===== src/rtl/cpu_pkg.sv =====
// Shared CPU definitions: word width, multiplier FSM states and Booth recoding.
package cpu_pkg;

  localparam int WORD_W = 32;

  typedef enum logic [1:0] {
    IDLE = 2'd0,
    RUN  = 2'd1,
    DONE = 2'd2
  } mul_state_t;

  localparam logic [1:0] BOOTH_NOP = 2'd0;
  localparam logic [1:0] BOOTH_ADD = 2'd1;
  localparam logic [1:0] BOOTH_SUB = 2'd2;

  // Radix-2 recoding of the current multiplier bit and the guard bit below it.
  function automatic logic [1:0] booth_decode(input logic q0, input logic q_m1);
    case ({q0, q_m1})
      2'b01:   return BOOTH_ADD;
      2'b10:   return BOOTH_SUB;
      default: return BOOTH_NOP;
    endcase
  endfunction

endpackage


===== src/rtl/booth_multiplier_step.sv =====
// One radix-2 Booth iteration: conditional add/subtract of M, then an
// arithmetic right shift of {acc, q, q_m1}.
module booth_step
  import cpu_pkg::*;
#(
  parameter int WIDTH = WORD_W
) (
  input  logic [WIDTH:0]   acc,
  input  logic [WIDTH-1:0] q,
  input  logic             q_m1,
  input  logic [WIDTH:0]   m,
  output logic [WIDTH:0]   acc_next,
  output logic [WIDTH-1:0] q_next,
  output logic             q_m1_next
);

  logic signed [WIDTH:0] sum;
  logic [1:0]            op;

  always_comb begin
    op  = booth_decode(q[0], q_m1);
    sum = $signed(acc);
    case (op)
      BOOTH_ADD: sum = $signed(acc) + $signed(m);
      BOOTH_SUB: sum = $signed(acc) - $signed(m);
      default:   sum = $signed(acc);
    endcase
  end

  // The bit shifted out of sum feeds the top of q; sum's sign bit is replicated.
  assign acc_next  = {sum[WIDTH], sum[WIDTH:1]};
  assign q_next    = {sum[0], q[WIDTH-1:1]};
  assign q_m1_next = q[0];

endmodule


===== src/rtl/booth_multiplier.sv =====
// Sequential signed radix-2 Booth multiplier, one multiplier bit per clock,
// with a start/busy/done handshake and registered HI/LO product halves.
module booth_multiplier
  import cpu_pkg::*;
#(
  parameter int WIDTH = WORD_W
) (
  input  logic             clk,
  input  logic             rst_n,
  input  logic             start,
  input  logic [WIDTH-1:0] a,
  input  logic [WIDTH-1:0] b,
  output logic             busy,
  output logic             done,
  output logic [WIDTH-1:0] product_hi,
  output logic [WIDTH-1:0] product_lo
);

  localparam int CNT_W = $clog2(WIDTH) + 1;

  mul_state_t            state;
  logic signed [WIDTH:0] m;
  logic signed [WIDTH:0] acc;
  logic [WIDTH:0]        acc_next;
  logic [WIDTH-1:0]      q;
  logic [WIDTH-1:0]      q_next;
  logic                  q_m1;
  logic                  q_m1_next;
  logic [CNT_W-1:0]      cnt;

  booth_step #(
    .WIDTH(WIDTH)
  ) u_step (
    .acc      (acc),
    .q        (q),
    .q_m1     (q_m1),
    .m        (m),
    .acc_next (acc_next),
    .q_next   (q_next),
    .q_m1_next(q_m1_next)
  );

  always_ff @(posedge clk or negedge rst_n) begin
    if (!rst_n) begin
      state      <= IDLE;
      busy       <= 1'b0;
      done       <= 1'b0;
      product_hi <= '0;
      product_lo <= '0;
      m          <= '0;
      acc        <= '0;
      q          <= '0;
      q_m1       <= 1'b0;
      cnt        <= '0;
    end else begin
      case (state)
        // DONE accepts a new start just like IDLE, giving WIDTH+1 cycle throughput.
        IDLE, DONE: begin
          done <= 1'b0;
          if (start) begin
            m     <= $signed({a[WIDTH-1], a});
            acc   <= '0;
            q     <= b;
            q_m1  <= 1'b0;
            cnt   <= CNT_W'(WIDTH);
            busy  <= 1'b1;
            state <= RUN;
          end else begin
            state <= IDLE;
          end
        end
        RUN: begin
          acc  <= $signed(acc_next);
          q    <= q_next;
          q_m1 <= q_m1_next;
          cnt  <= cnt - CNT_W'(1);
          // Last iteration: capture the shifted result directly from the step.
          if (cnt == CNT_W'(1)) begin
            state      <= DONE;
            busy       <= 1'b0;
            done       <= 1'b1;
            product_hi <= acc_next[WIDTH-1:0];
            product_lo <= q_next;
          end
        end
        default: begin
          state <= IDLE;
          busy  <= 1'b0;
          done  <= 1'b0;
        end
      endcase
    end
  end

endmodule

===== config.mk =====
export PLATFORM = asap7
export DESIGN_NAME = booth_multiplier
export DESIGN_NICKNAME = d
export VERILOG_FILES = /design/src/rtl/cpu_pkg.sv /design/src/rtl/booth_multiplier_step.sv /design/src/rtl/booth_multiplier.sv
export SDC_FILE = /design/constraint.sdc
export NUM_CORES = 1
export LEC_CHECK = 0
export ABC_AREA = 1
export BUFFER_PORTS_ARGS = -buffer_cell BUFx2_ASAP7_75t_R
export CAP_MARGIN = 30
export CORE_AREA = 1 1 24.4 24.6
export CORNER = BC
export DETAILED_ROUTE_END_ITERATION = 16
export DIE_AREA = 0 0 25.4 25.6
export PLACE_DENSITY_LB_ADDON = 0.12
export SLEW_MARGIN = 20
export SYNTH_ARGS = -nofsm -noshare
export SYNTH_HDL_FRONTEND = slang
export SYNTH_HIERARCHICAL = 1
export SYNTH_MINIMUM_KEEP_SIZE = 0
export SYNTH_SLANG_ARGS = --single-unit

===== constraint.sdc =====
# times in ps, capacitances in fF
create_clock -name clk -period 620 [get_ports clk]
set_input_delay 93 -clock clk [delete_from_list [all_inputs] [get_ports clk]]
set_output_delay 93 -clock clk [all_outputs]
set_load 2 [all_outputs]

======== Yosys cells after proc, flatten, opt, wreduce, memory -nomap -nowiden ========
Index checks and enable logic that the tools add are counted.
Widths: inputs -> output; s select.
cells by class
  $add $sub $neg .......................... 3
  equal/unequal tests ..................... 9
  multiplexer cells ....................... 18
  reductions and logical operators ........ 7
operators with widths
  operator             count
  $pmux 33 s2          2
  $pmux 32 s2          1
  $add 33x32->33       1
  $mux 33              1
  $sub 33x32->33       1
  $mux 32              1
  $pmux 6 s2           1
  $pmux 2 s2           2
  $reduce_and 2->1     4
  $eq 2x1->1 const B   3
  $eq 2x2->1 const B   3
  $eq 6x1->1 const B   1
  $mux 1               6
  $mux 6               1
  $sub 6x1->6 const B  1
  $ne 2x2->1 const B   2
  $pmux 1 s2           2
  $logic_not 2->1      1
  $mux 2               1
  $reduce_bool 2->1    1
  $reduce_or 2->1      1
storage, ports and cells
  word-level logic and storage cells ...... 47
  bits in registers ....................... 172
  output and inout bits ................... 66
  bits of input ports ..................... 67

======== Depth between registers and ports, before layout ========
Gate-level depths: netlist of run 1.
  depth in word-level cells ............... 5
  depth in mapped cells ................... 23
  gate-level depth less buffers ........... 22

======== Hierarchy ========
Netlist of run 1, hierarchy kept.
by module, submodules not included
  module            cells an instance  seq. area each (um2)  area each (um2)  times used
  booth_multiplier  791                64.823                122.603          1
  booth_step        981                0.000                 93.910           1

======== Least setup slack after synthesis of run 1 ========
OpenSTA, ideal clock, no wires.
  path kind ............................... flip-flop to flip-flop
  start point ............................. reg m[0]
  end point ............................... reg acc[32]
  buffers on the path ..................... 1
  data arrival time ....................... 367.7 ps
  slack ................................... 237.5 ps
  library setup time ...................... 14.9 ps
  required time ........................... 605.1 ps
  clock period less this slack ............ 382.5 ps
  stages on the path, launching flop included .. 20
  path through ............................ DFFASRHQNx1 INVx1 NOR2x2 NAND2x2 NOR2x2 AOI21x1 XNOR2x2 NOR2x2 NOR2x2 NAND3x1 NOR2x1 NAND2x1 NAND2x2 INVx1 NOR2x1 OAI21x1 NAND2x1 AOI21x1 BUFx2 AO22x1
between the ends
  word-level cells in the longest chain between the ends .. 3
  elaborated cells between the ends (all ways) .. 4
  classes of those cells .................. add/sub: 2; mux: 2
ends and longest elaborated chain
  what                                                     line                                                      source
  start, declared                                          booth_multiplier.sv:22                                    logic signed [WIDTH:0] m;
  start signal, assigned                                   booth_multiplier.sv:61                                    m <= $signed({a[WIDTH-1], a});
  $sub 33x32->33 / $add 33x32->33 (equally long branches)  booth_multiplier_step.sv:25, booth_multiplier_step.sv:24
  $pmux 33 s2 (*)                                          booth_multiplier_step.sv:23                               case (op)
  via acc_next[31]                                         booth_multiplier.sv:24                                    logic [WIDTH:0] acc_next;
  $pmux 33 s2 (*)                                          booth_multiplier.sv:56                                    case (state)
  end signal, assigned                                     booth_multiplier.sv:73                                    acc <= $signed(acc_next);
  end, declared                                            booth_multiplier.sv:23                                    logic signed [WIDTH:0] acc;
Mark *: on every way through the listed nets, which the timed path passes. The rest lies on a longest branch.
A chain may end at the register's enable or synchronous reset.

======== Final worst setup path of run 1 ========
  start point ............................. reg q[0]
  end point ............................... reg product_hi[18]
between the ends
  word-level cells in the longest chain between the ends .. 4
  elaborated cells between the ends (all ways) .. 6
  classes of those cells .................. eq/ne: 4; mux: 2
ends and longest elaborated chain
  what                                             line                         source
  start, declared                                  booth_multiplier.sv:25       logic [WIDTH-1:0] q;
  start signal, assigned                           booth_multiplier.sv:74       q <= q_next;
  $eq 2x2->1 / $eq 2x1->1 (equally long branches)  cpu_pkg.sv:18                case ({q0, q_m1})
  $pmux 2 s2 (*)                                   cpu_pkg.sv:18
  $eq 2x2->1 / $eq 2x1->1 (equally long branches)  booth_multiplier_step.sv:23
  $pmux 33 s2 (*)                                  booth_multiplier_step.sv:23
  via acc_next[18]                                 booth_multiplier.sv:24
  end signal, assigned                             booth_multiplier.sv:82       product_hi <= acc_next[WIDTH-1:0];
  end, declared                                    booth_multiplier.sv:15       output logic [WIDTH-1:0] product_hi,
Marks and branches as above.

==> reports/qor.csv, run 1 <==
stage;metric;value;unit
status;status;finished, final reports clean;
critical_path;r2r startpoint;q[0]$_DFFE_PN0P_;
die;number of placement rows;87;
yosys;sequential element share of the synthesized area;29.9;%
layout;Reg area;64.8;um^2
clocking;number of buffers added for setup after CTS;0;
yosys;proportion of register bits with asynchronous set or reset after synthesis;100;%
critical_path;slack of the worst reg-to-reg path;171;ps
yosys;area leader, netlist;DFFASRHQNx1_ASAP7_75t_R;
critical_path;slowest CP cell;NAND2x2_ASAP7_75t_R;
yosys;number of storage elements in the synthesis netlist;171;
critical_path;category of the most critical setup path;flip-flop to flip-flop;
layout;number of nets in the final layout;2072;
yosys;number of distinct standard cells referenced by the synthesized netlist;33;
power;final total power;0.760;mW
global_routing;M3 track utilization from global routing;20.4;%
global_routing;total track usage;9.36;%
global_routing;largest net degree at the start of global routing;71;
power;power per cell area;3150;mW/mm^2
global_routing;via count of the first global-routing pass;14100;
place;global placer's final weighted congestion;0.587;
critical_path;data required time at the worst endpoint;663;ps
critical_path;Max Fanout on Critical Path;32;
timing;clock tree skew after final layout;12.8;ps
global_routing;GR Util M4;2.25;%
layout;ratio of cells with drive above 1 in the final layout;14.9;%
timing;Final Hold Violating Endpoints;0;
yosys;most numerous cell in the Yosys netlist;INVx1_ASAP7_75t_R;
timing;Final setup violation count;0;
drt;DRC violation total after the first TritonRoute iteration;243;
global_routing;global routing's busiest layer;M2;
global_routing;Overflow after GRT;0;
timing;final critical-path share of the clock period;72.4;%
yosys;synthesized instance count;1772;
yosys;top cell type's share of synthesized area;29.9;%
timing;WHS;32.5;ps
layout;# diodes;0;
timing;highest achievable clock rate;2230;MHz
yosys;flip-flop cell with the highest count after synthesis;DFFASRHQNx1_ASAP7_75t_R;
die;Starting Density;39.5;%
place;# port buffers;132;
clocking;insertion delay of the later-clocked pin in the worst-skew pair;68;ps
clocking;TritonCTS Buffers;17;
critical_path;crit path launch type;flip-flop;
power;Internal;0.532;mW
yosys;combined area of all synthesized cells;217;um^2
drt;wire length per cell after detailed routing;2.25;um
global_routing;first-pass GRT wire length;7610;um
timing;post-layout minimum cycle time;449;ps
power;combinational fraction of design power;4.1;%
clocking;Bufs on Longest Clock Path;2;
timing;RSZ-0062 raised after global routing;no;
layout;number of inserted filler cells in the final layout;2919;
power;reported leakage power;149;nW
critical_path;CP top delay family;simple AND/OR/NAND/NOR gates;
die;chip width;25.4;um
layout;final core utilization;44.1;%
power;peak supply drop;2.06;mV
clocking;Root Buffer;BUFx8_ASAP7_75t_R;
yosys;Post-Synthesis Mean Instance Area;0.122;um^2
critical_path;most used cell, CP;NAND2x1_ASAP7_75t_R;
clocking;number of resized instances in the post-cts repair step;0;
drt;routed length on M3;2630;um
critical_path;crit-path cells;INVx1, NAND2x2, OAI21x1, NAND2x1, INVx1, AOI21x1, OAI21x1, NAND2x1, NOR2x2, NAND2x2, NOR2x1, NOR2x1, NAND2x1, AO21x1, NOR2x1, OAI21x1, NAND2x1, NAND3x1, NAND2x1;
power;Clock Power Share;66.2;%
clocking;Sink Count;171;
flow_run;MaxCap Viol Count;0;
critical_path;worst reg2reg path endpoint;product_hi[18]$_DFFE_PN0P_;
drt;wirelength, routed;4930;um
critical_path;buffer and inverter count on the worst path;2;
clocking;TritonCTS clock tree;built;
timing;relative slew slack;33.9;%
timing;Total Negative Setup Slacks;0;ps
clocking;Post-CTS Hold Buffers;0;
drt;via-per-instance ratio;6.90;
layout;post-synthesis to final-layout area growth;11.5;%
die;area of the die;650;um^2
critical_path;kind of end point of the critical path;flip-flop;
clocking;register clock-pin slew on the reported worst setup and hold paths;12;ps
timing;count of final max-slew check failures;0;
power;switching component of the power;0.228;mW
die;I/O pin total;133;
drt;length of the first detailed-routing pass in iterations;4;
drt;M2 Routed Length;1930;um
yosys;dominant cells by area after synthesis;DFFASRHQNx1_ASAP7_75t_R, OAI21x1_ASAP7_75t_R, NAND2x1_ASAP7_75t_R, NAND3x1_ASAP7_75t_R, INVx1_ASAP7_75t_R;
die;Die H;25.6;um
hold_path;path type of the worst min-delay path;primary input to async pin;
critical_path;critical path data arrival time;492;ps
yosys;synth cell count leaders;INVx1_ASAP7_75t_R, OAI21x1_ASAP7_75t_R, NAND2x1_ASAP7_75t_R;
drt;amount of wire on M4 after detailed routing;255;um
global_routing;M2 usage in global routing;20.8;%
drt;post-detailed-route DRC marker count;0;
drt;post-route ant nets;0;
critical_path;CP peak stage delay;59;ps
timing;slew of the pin with the lowest slew margin;212;ps
drt;via count of the routed design;15100;
layout;multi-input logic area;128;um^2
yosys;Ys Warns;33;
die;core region area;548;um^2
power;power share of the sequential group;29.7;%
place;final HPWL from detailed placement;3870;um
clocking;maximum level of the CTS H-tree;4;
critical_path;number of cells traversed by the worst register-to-register path;19;
power;switching share of total power;30.0;%
[power groups by stage]
stage	combinational (mW)	sequential, mW	clock (mW)
2_1_floorplan	0.0109	0.231	0
3_3_place_gp	0.0308	0.231	0
3_5_place_dp	0.0309	0.231	0
4_1_cts	0.0309	0.226	0.511
5_1_grt	0.0334	0.226	0.525
6_report	0.0311	0.226	0.503
[logic make-up after synthesis]
group                      after synthesis  synth area share, %
adders and majority gates                2                0.155
DFF                                    171                 29.9
other                                    1               0.0202
buffers and inverters                  454                 11.0
and+or+nand+nor                        604                 29.1
xor gates and xnor gates                44                 3.30
AOI/OAI and AO/OA                      496                 26.5
[state kept, by name, indices dropped and copies added (netlist names), 6 cells and up]
signal and count:
q 32, m 32, cnt 6, product_hi 32, acc 33, product_lo 32
[per-stage QoR]
stage / worst slack [ps] / std cells / area [um^2]
2_1_floorplan: 237 / 1942 / 224
3_3_place_gp: 179 / 2153 / 232
3_5_place_dp: 181 / 2159 / 233
4_1_cts: 176 / 2190 / 241
5_1_grt: 157 / 2190 / 241
6_report: 171 / 2190 / 241
[metal layers]
| metal | vias to the layer above | part of all wire (%) |
|---|---|---|
| M1 | 5883 | - |
| M2 | 8587 | 39 |
| M3 | 520 | 53 |
| M4 | 118 | 5.2 |
| M5 | 0 | 2.1 |
| M6 | 0 | 0 |
| M7 | - | 0 |
[cells in the final DEF (no fill, tap or decap), types with 2 or more instances in the layout]
cell	count
OAI21x1_ASAP7_75t_R	232
NOR3x1_ASAP7_75t_R	16
INVx2_ASAP7_75t_R	6
INVx4_ASAP7_75t_R	2
XOR2x1_ASAP7_75t_R	5
BUFx3_ASAP7_75t_R	12
NAND3x1_ASAP7_75t_R	99
AO22x1_ASAP7_75t_R	36
AO21x2_ASAP7_75t_R	2
NAND2x2_ASAP7_75t_R	16
NOR2x2_ASAP7_75t_R	13
DFFASRHQNx1_ASAP7_75t_R	171
INVx5_ASAP7_75t_R	5
BUFx16f_ASAP7_75t_R	19
INVx1_ASAP7_75t_R	337
CKINVDCx6p67_ASAP7_75t_R	2
OR4x1_ASAP7_75t_R	2
AND2x2_ASAP7_75t_R	33
AND3x1_ASAP7_75t_R	39
XOR2x2_ASAP7_75t_R	30
NAND2x1_ASAP7_75t_R	220
AOI22x1_ASAP7_75t_R	33
AO21x1_ASAP7_75t_R	66
BUFx12_ASAP7_75t_R	3
XNOR2x2_ASAP7_75t_R	8
OA21x2_ASAP7_75t_R	5
BUFx8_ASAP7_75t_R	3
TIEHIx1_ASAP7_75t_R	171
BUFx6f_ASAP7_75t_R	5
NOR2x1_ASAP7_75t_R	164
BUFx2_ASAP7_75t_R	131
AOI21x1_ASAP7_75t_R	121
[final cells by class]
type,instances,area share [%]
Multi-Input combinational cell,1146,53.0
Sequential cell,171,26.8
Inverter,344,6.29
Timing Repair Buffer,153,5.30
Tie cell,171,3.10
Clock buffer,21,2.54
Tap cell,174,2.10
Clock inverter,10,0.803
[worst max path at each step]
| stage | from | endpoint | slack, ps | depth (start not counted) |
|---|---|---|---|---|
| 2_1_floorplan | m[0]$_DFFE_PN0P_ | acc[32]$_DFFE_PN0P_ | 237 | 19 |
| 3_3_place_gp | q_m1$_DFFE_PN0P_ | product_hi[30]$_DFFE_PN0P_ | 179 | 19 |
| 3_5_place_dp | q[0]$_DFFE_PN0P_ | product_hi[18]$_DFFE_PN0P_ | 181 | 19 |
| 4_1_cts | q[0]$_DFFE_PN0P_ | product_hi[18]$_DFFE_PN0P_ | 176 | 19 |
| 5_1_grt | q[0]$_DFFE_PN0P_ | product_hi[30]$_DFFE_PN0P_ | 157 | 18 |
| 6_report | q[0]$_DFFE_PN0P_ | product_hi[18]$_DFFE_PN0P_ | 171 | 19 |
No activity file was read; power rests on OpenSTA's default activity.
==> inputs of run 2 (changes only) <==
==> constraint.sdc (replaced) <==
# times in ps, capacitances in fF
create_clock -name clk -period 390 [get_ports clk]
set_input_delay 58.5 -clock clk [delete_from_list [all_inputs] [get_ports clk]]
set_output_delay 58.5 -clock clk [all_outputs]
set_load 2 [all_outputs]
==> run 2 against run 1 <==
Worst hold slack got worse by 29 ps. Sequential power rose by 59%. First-iteration DRC count grew 20%. Fmax rose by 17%. Critical path type unchanged. Largest cell class unchanged. Largest power group unchanged.
==> reports/qor.csv, run 2 (same netlist as run 1, synthesis figures left out) <==
stage;metric;value;unit;change
status;status;finished, final reports clean;;unchanged
clocking;insertion delay of the later-clocked pin in the worst-skew pair;72;ps;was 68 ps
global_routing;Overflow after GRT;0;;unchanged
critical_path;r2r startpoint;m[3]$_DFFE_PN0P_;;was q[0]$_DFFE_PN0P_
power;peak supply drop;3.40;mV;was 2.06 mV
place;final HPWL from detailed placement;3900;um;was 3870 um
timing;slew of the pin with the lowest slew margin;159;ps;was 212 ps
layout;Reg area;64.8;um^2;unchanged
die;I/O pin total;133;;unchanged
critical_path;Max Fanout on Critical Path;5;;was 32
timing;Total Negative Setup Slacks;0;ps;unchanged
timing;clock tree skew after final layout;16.9;ps;was 12.8 ps
power;final total power;1.22;mW;was 0.760 mW
place;global placer's final weighted congestion;0.566;;was 0.587
timing;RSZ-0062 raised after global routing;yes;;was no
die;area of the die;650;um^2;unchanged
global_routing;first-pass GRT wire length;7700;um;was 7610 um
clocking;TritonCTS clock tree;built;;unchanged
timing;highest achievable clock rate;2610;MHz;was 2230 MHz
drt;post-detailed-route DRC marker count;0;;unchanged
critical_path;CP top delay family;simple AND/OR/NAND/NOR gates;;unchanged
layout;ratio of cells with drive above 1 in the final layout;19.6;%;was 14.9%
critical_path;CP peak stage delay;39;ps;was 59 ps
timing;Final setup violation count;0;;unchanged
layout;register name with the most flops;acc;;unchanged
timing;final critical-path share of the clock period;98.1;%;was 72.4%
critical_path;crit path launch type;flip-flop;;unchanged
power;power per cell area;4870;mW/mm^2;was 3150 mW/mm^2
layout;multi-input logic area;129;um^2;was 128 um^2
critical_path;critical path data arrival time;426;ps;was 492 ps
drt;post-route ant nets;0;;unchanged
critical_path;slack of the worst reg-to-reg path;8;ps;was 171 ps
layout;post-synthesis to final-layout area growth;16.0;%;was 11.5%
drt;via-per-instance ratio;6.79;;was 6.90
layout;number of nets in the final layout;2155;;was 2072
die;Starting Density;39.5;%;unchanged
layout;number of flip-flops in the largest register;33;;unchanged
die;core region area;548;um^2;unchanged
timing;post-layout minimum cycle time;382;ps;was 449 ps
clocking;TritonCTS Buffers;17;;unchanged
die;number of placement rows;87;;unchanged
timing;count of final max-slew check failures;0;;unchanged
drt;wire length per cell after detailed routing;2.18;um;was 2.25 um
layout;final core utilization;45.8;%;was 44.1%
clocking;Bufs on Longest Clock Path;2;;unchanged
critical_path;data required time at the worst endpoint;433;ps;was 663 ps
layout;number of inserted filler cells in the final layout;3041;;was 2919
layout;# diodes;0;;unchanged
clocking;maximum level of the CTS H-tree;4;;unchanged
layout;most common cell after layout, fill and taps aside;INVx1_ASAP7_75t_R;;unchanged
power;reported leakage power;160;nW;was 149 nW
global_routing;largest net degree at the start of global routing;68;;was 71
clocking;Root Buffer;BUFx8_ASAP7_75t_R;;unchanged
critical_path;category of the most critical setup path;flip-flop to flip-flop;;unchanged
clocking;register clock-pin slew on the reported worst setup and hold paths;14;ps;was 12 ps
drt;via count of the routed design;15400;;was 15100
drt;wirelength, routed;4960;um;was 4930 um
flow_run;MaxCap Viol Count;0;;unchanged
timing;Final Hold Violating Endpoints;0;;unchanged
timing;relative slew slack;50.3;%;was 33.9%
critical_path;buffer and inverter count on the worst path;2;;unchanged
critical_path;first element of the critical path;m[3]$_DFFE_PN0P_;;was q[0]$_DFFE_PN0P_
critical_path;kind of end point of the critical path;flip-flop;;unchanged
drt;length of the first detailed-routing pass in iterations;4;;unchanged
die;Die H;25.6;um;unchanged
clocking;Sink Count;171;;unchanged
layout;most used cells in the layout excluding fill and tap cells;INVx1_ASAP7_75t_R, OAI21x1_ASAP7_75t_R, NAND2x1_ASAP7_75t_R;;unchanged
timing;WHS;3.05;ps;was 32.5 ps
global_routing;via count of the first global-routing pass;14200;;was 14100
global_routing;total track usage;9.40;%;was 9.36%
critical_path;crit-path cells;INVx1, NOR2x1, NAND2x2, NOR2x2, BUFx6f, NAND3x2, OAI21x1, XOR2x2, XNOR2x2, NOR2x1, NAND2x1, NOR2x1, NAND2x1, NOR2x1, OAI21x1, NAND2x1, AOI21x1, NAND3x1, NAND2x1;;was INVx1, NAND2x2, OAI21x1, NAND2x1, INVx1, AOI21x1, OAI21x1, NAND2x1, NOR2x2, NAND2x2, NOR2x1, NOR2x1, NAND2x1, AO21x1, NOR2x1, OAI21x1, NAND2x1, NAND3x1, NAND2x1
drt;DRC violation total after the first TritonRoute iteration;291;;was 243
hold_path;path type of the worst min-delay path;primary input to flip-flop;;was primary input to async pin
place;# port buffers;132;;unchanged
critical_path;stages on the worst setup path;19;;unchanged
critical_path;number of cells traversed by the worst register-to-register path;19;;unchanged
critical_path;slowest CP cell;DFFASRHQNx1_ASAP7_75t_R;;was NAND2x2_ASAP7_75t_R
critical_path;last element of the critical path;product_hi[31]$_DFFE_PN0P_;;was product_hi[18]$_DFFE_PN0P_
critical_path;worst reg2reg path endpoint;product_hi[31]$_DFFE_PN0P_;;was product_hi[18]$_DFFE_PN0P_
die;chip width;25.4;um;unchanged
[run 2: power by group]
group	internal [mW]	leakage, nW	switching [mW]
sequential	0.359	17.1	0
clock	0.452	7.18	0.360
combinational	0.0139	136	0.0375
[run 2: layout make-up]
type	instances	share of cell area, %
tap	174	2.02
timing repair buffer	236	7.87
multi-input combinational	1146	51.5
clock buffer	18	2.21
sequential	171	25.8
tie	171	2.98
inverter	344	6.09
clock inverter	14	1.49
[run 2: stage by stage]
step / setup WS, ps / instance area [um^2] / instances
2_1_floorplan: 7.49 / 224 / 1942
3_3_place_gp: 7.43 / 235 / 2183
3_5_place_dp: 5.11 / 235 / 2183
4_1_cts: -0.687 / 244 / 2217
5_1_grt: -5.80 / 251 / 2274
6_report: 7.50 / 251 / 2274
[run 2: metal layers]
layer / wire [um] / up-vias / track usage (%) / share of wire [%]
M1: - / 6046 / - / -
M2: 1990 / 8781 / 21.4 / 40
M3: 2620 / 512 / 20.4 / 53
M4: 244 / 103 / 1.94 / 4.9
M5: 107 / 0 / 1.76 / 2.2
M6: 0 / 0 / 0 / 0
M7: 0 / - / 0 / 0
[run 2: worst min path at each step]
stage / depth (start not counted) / end / from / slack (ps)
floorplan: 1 / q[0]$_DFFE_PN0P_ / q[0]$_DFFE_PN0P_ / 37
finish: 3 / q[24]$_DFFE_PN0P_ / b[24] / 3
CTS: 3 / q[31]$_DFFE_PN0P_ / b[31] / 1
global route: 3 / q[24]$_DFFE_PN0P_ / b[24] / 0.006
detailed placement: 1 / q[5]$_DFFE_PN0P_ / q[5]$_DFFE_PN0P_ / 38
global placement: 1 / q[5]$_DFFE_PN0P_ / q[5]$_DFFE_PN0P_ / 38
[run 2: worst min-delay path: cells and delay by family]
kind | cells | cell delay [ps]
AOI/OAI and AO/OA | 2 | 13
buffers and inverters | 1 | 11
[run 2: what timing repair did]
action / CTS / global route
setup buffers: 2 / 54
hold buffers: 0 / 3
gates resized for setup: 4 / 27
endpoints found under the hold margin: 0 / 3
cloned: 0 / 0
endpoints found under the setup margin: 11 / 30
pin swaps: 3 / 45
==> inputs of run 3 (changes only) <==
--- a/config.mk
+++ b/config.mk
@@ -8,10 +8,10 @@
 export ABC_AREA = 1
 export BUFFER_PORTS_ARGS = -buffer_cell BUFx2_ASAP7_75t_R
 export CAP_MARGIN = 30
-export CORE_AREA = 1 1 24.4 24.6
+export CORE_AREA = 1 1 20.8 21
 export CORNER = BC
 export DETAILED_ROUTE_END_ITERATION = 16
-export DIE_AREA = 0 0 25.4 25.6
+export DIE_AREA = 0 0 21.8 22
 export PLACE_DENSITY_LB_ADDON = 0.12
 export SLEW_MARGIN = 20
 export SYNTH_ARGS = -nofsm -noshare
==> run 3 against run 2 <==
Via count decreased by 0.58%. Sequential cell count unchanged. Worst hold slack improved by 2.2 ps. Global-route usage increased by 2.3 points. Cell area decreased by 2.3%. Critical endpoint unchanged. Largest cell class unchanged.
==> reports/qor.csv, run 3 (same netlist as run 1, synthesis figures left out) <==
stage;metric;value;unit;change
timing;relative slew slack;26.5;%;was 50.3%
critical_path;r2r startpoint;m[0]$_DFFE_PN0P_;;was m[3]$_DFFE_PN0P_
clocking;register clock-pin slew on the reported worst setup and hold paths;14;ps;about the same
critical_path;crit-path cells;INVx2, NOR2x2, NAND2x2, NOR2x2, BUFx3, NAND3x1, OAI21x1, NAND3x1, AOI21x1, NOR2x1, NOR2x1, NAND2x1, NOR2x1, NAND2x1, NOR2x1, OAI21x1, NAND2x1, AOI21x1, NAND3x1, NAND2x1;;was INVx1, NOR2x1, NAND2x2, NOR2x2, BUFx6f, NAND3x2, OAI21x1, XOR2x2, XNOR2x2, NOR2x1, NAND2x1, NOR2x1, NAND2x1, NOR2x1, OAI21x1, NAND2x1, AOI21x1, NAND3x1, NAND2x1
critical_path;slowest CP cell;DFFASRHQNx1_ASAP7_75t_R;;unchanged
layout;# diodes;0;;unchanged
timing;slew of the pin with the lowest slew margin;235;ps;was 159 ps
timing;Final setup violation count;0;;unchanged
critical_path;crit path launch type;flip-flop;;unchanged
layout;final std cells w/o fill;2224;;was 2274
drt;wirelength, routed;4590;um;was 4960 um
drt;DRC violation total after the first TritonRoute iteration;228;;was 291
power;power per cell area;4160;mW/mm^2;was 4870 mW/mm^2
global_routing;first-pass GRT wire length;7260;um;was 7700 um
critical_path;stages on the worst setup path;20;;was 19
die;Starting Density;55.6;%;was 39.5%
die;I/O pin total;133;;unchanged
place;pre-CTS WS;-7.94;ps;was 5.11 ps
clocking;Bufs on Longest Clock Path;2;;unchanged
drt;length of the first detailed-routing pass in iterations;4;;unchanged
place;global placer's final weighted congestion;0.600;;was 0.566
clocking;maximum level of the CTS H-tree;4;;unchanged
drt;post-route ant nets;0;;unchanged
power;reported leakage power;153;nW;was 160 nW
layout;register name with the most flops;acc;;unchanged
drt;via-per-instance ratio;6.90;;was 6.79
hold_path;Worst Hold Launch;b[11];;was b[24]
die;Die H;22;um;was 25.6 um
clocking;Sink Count;171;;unchanged
flow_run;MaxCap Viol Count;0;;unchanged
critical_path;data required time at the worst endpoint;440;ps;was 433 ps
timing;final critical-path share of the clock period;97.4;%;was 98.1%
critical_path;CP top delay family;simple AND/OR/NAND/NOR gates;;unchanged
critical_path;category of the most critical setup path;flip-flop to flip-flop;;unchanged
timing;Final Hold Violating Endpoints;0;;unchanged
die;core region area;390;um^2;was 548 um^2
status;status;finished, final reports clean;;unchanged
place;dpl cells;2149;;was 2183
timing;highest achievable clock rate;2630;MHz;was 2610 MHz
layout;number of flip-flops in the largest register;33;;unchanged
drt;via count of the routed design;15400;;about the same
critical_path;buffer and inverter count on the worst path;2;;unchanged
die;area of the die;480;um^2;was 650 um^2
global_routing;total track usage;11.7;%;was 9.40%
die;number of placement rows;73;;was 87
global_routing;via count of the first global-routing pass;14400;;was 14200
hold_path;path type of the worst min-delay path;primary input to flip-flop;;unchanged
die;chip width;21.8;um;was 25.4 um
critical_path;Max Fanout on Critical Path;7;;was 5
global_routing;Overflow after GRT;0;;unchanged
critical_path;CP peak stage delay;43;ps;was 39 ps
drt;post-detailed-route DRC marker count;0;;unchanged
timing;post-layout minimum cycle time;380;ps;was 382 ps
layout;most used cells in the layout excluding fill and tap cells;INVx1_ASAP7_75t_R, OAI21x1_ASAP7_75t_R, NAND2x1_ASAP7_75t_R;;unchanged
clocking;insertion delay of the later-clocked pin in the worst-skew pair;66;ps;was 72 ps
critical_path;first element of the critical path;m[0]$_DFFE_PN0P_;;was m[3]$_DFFE_PN0P_
layout;ratio of cells with drive above 1 in the final layout;18.9;%;was 19.6%
place;final HPWL from detailed placement;3610;um;was 3900 um
layout;post-synthesis to final-layout area growth;13.3;%;was 16.0%
global_routing;largest net degree at the start of global routing;68;;unchanged
layout;number of nets in the final layout;2133;;was 2155
clocking;Root Buffer;BUFx4_ASAP7_75t_R;;was BUFx8_ASAP7_75t_R
clocking;TritonCTS clock tree;built;;unchanged
critical_path;critical path data arrival time;430;ps;was 426 ps
layout;most common cell after layout, fill and taps aside;INVx1_ASAP7_75t_R;;unchanged
timing;count of final max-slew check failures;0;;unchanged
drt;wire length per cell after detailed routing;2.06;um;was 2.18 um
timing;smallest setup slack after layout;10.2;ps;was 7.50 ps
timing;Total Negative Setup Slacks;0;ps;unchanged
power;final total power;1.02;mW;was 1.22 mW
timing;clock tree skew after final layout;4.73;ps;was 16.9 ps
hold_path;cell count of the worst hold path;3;;unchanged
power;peak supply drop;2.89;mV;was 3.40 mV
clocking;TritonCTS Buffers;17;;unchanged
critical_path;number of cells traversed by the worst register-to-register path;20;;was 19
critical_path;kind of end point of the critical path;flip-flop;;unchanged
place;# port buffers;132;;unchanged
[run 3: cell count changes in the layout (fill, tap and decap cells not counted), sizes merged]
cell     change
NAND2        +1
CKINVDC      -4
BUF         -21
INV          +2
[run 3: routing by layer]
layer,global-route usage [%],vias to the layer above,wire length (um)
M7,0,-,0
M6,0,0,0
M5,2.69,0,117
M4,2.42,113,321
M3,25.6,677,2440
M2,25.9,8562,1710
M1,-,6001,-
[run 3: through the flow]
| step | area (um^2) | hold slack [ps] | util (%) |
|---|---|---|---|
| 5_1_grt | 245 | 0.520 | 63.0 |
| 6_report | 245 | 5.22 | 63.0 |
| 4_1_cts | 241 | 0.109 | 61.9 |
| 3_3_place_gp | 233 | 37.7 | 59.9 |
| 3_5_place_dp | 234 | 38.0 | 59.9 |
| 2_1_floorplan | 224 | 36.9 | - |
[run 3: tightest hold or removal path: cells and delay by family]
kind	cells	cell delay (ps)
buffers and inverters	1	12
AOI/OAI and AO/OA	2	13
[run 3: power by group]
part / total, mW / switching [mW] / internal, mW
logic: 0.0555 / 0.0382 / 0.0172
clock network: 0.607 / 0.301 / 0.305
registers: 0.358 / 0 / 0.358
[run 3: worst paths after layout]
path,end,slack (ps)
max,product_hi[31]$_DFFE_PN0P_,10
min,q[11]$_DFFE_PN0P_,5
max reg2reg,product_hi[31]$_DFFE_PN0P_,10
min reg2reg,q[14]$_DFFE_PN0P_,38
max in group asynchronous,m[20]$_DFFE_PN0P_,274
min in group asynchronous,product_lo[7]$_DFFE_PN0P_,11
[run 3: timing repair]
item                       CTS  global route
setup buffers                2            25
resized for setup            3            29
gates cloned                 0             1
hold endpoints to repair    32             3
hold buffers                12             3
setup endpoints to repair   29            36
pin swaps                    2            23
[run 3: final cells by class]
| class | count | area, um^2 |
|---|---|---|
| Clock buffer | 20 | 3.89 |
| Clock inverter | 12 | 2.57 |
| Fill cell | 2213 | 144 |
| Inverter | 344 | 15.4 |
| Multi-Input combinational cell | 1147 | 129 |
| Sequential cell | 171 | 64.8 |
| Tap cell | 146 | 4.26 |
| Tie cell | 171 | 7.48 |
| Timing Repair Buffer | 213 | 17.4 |
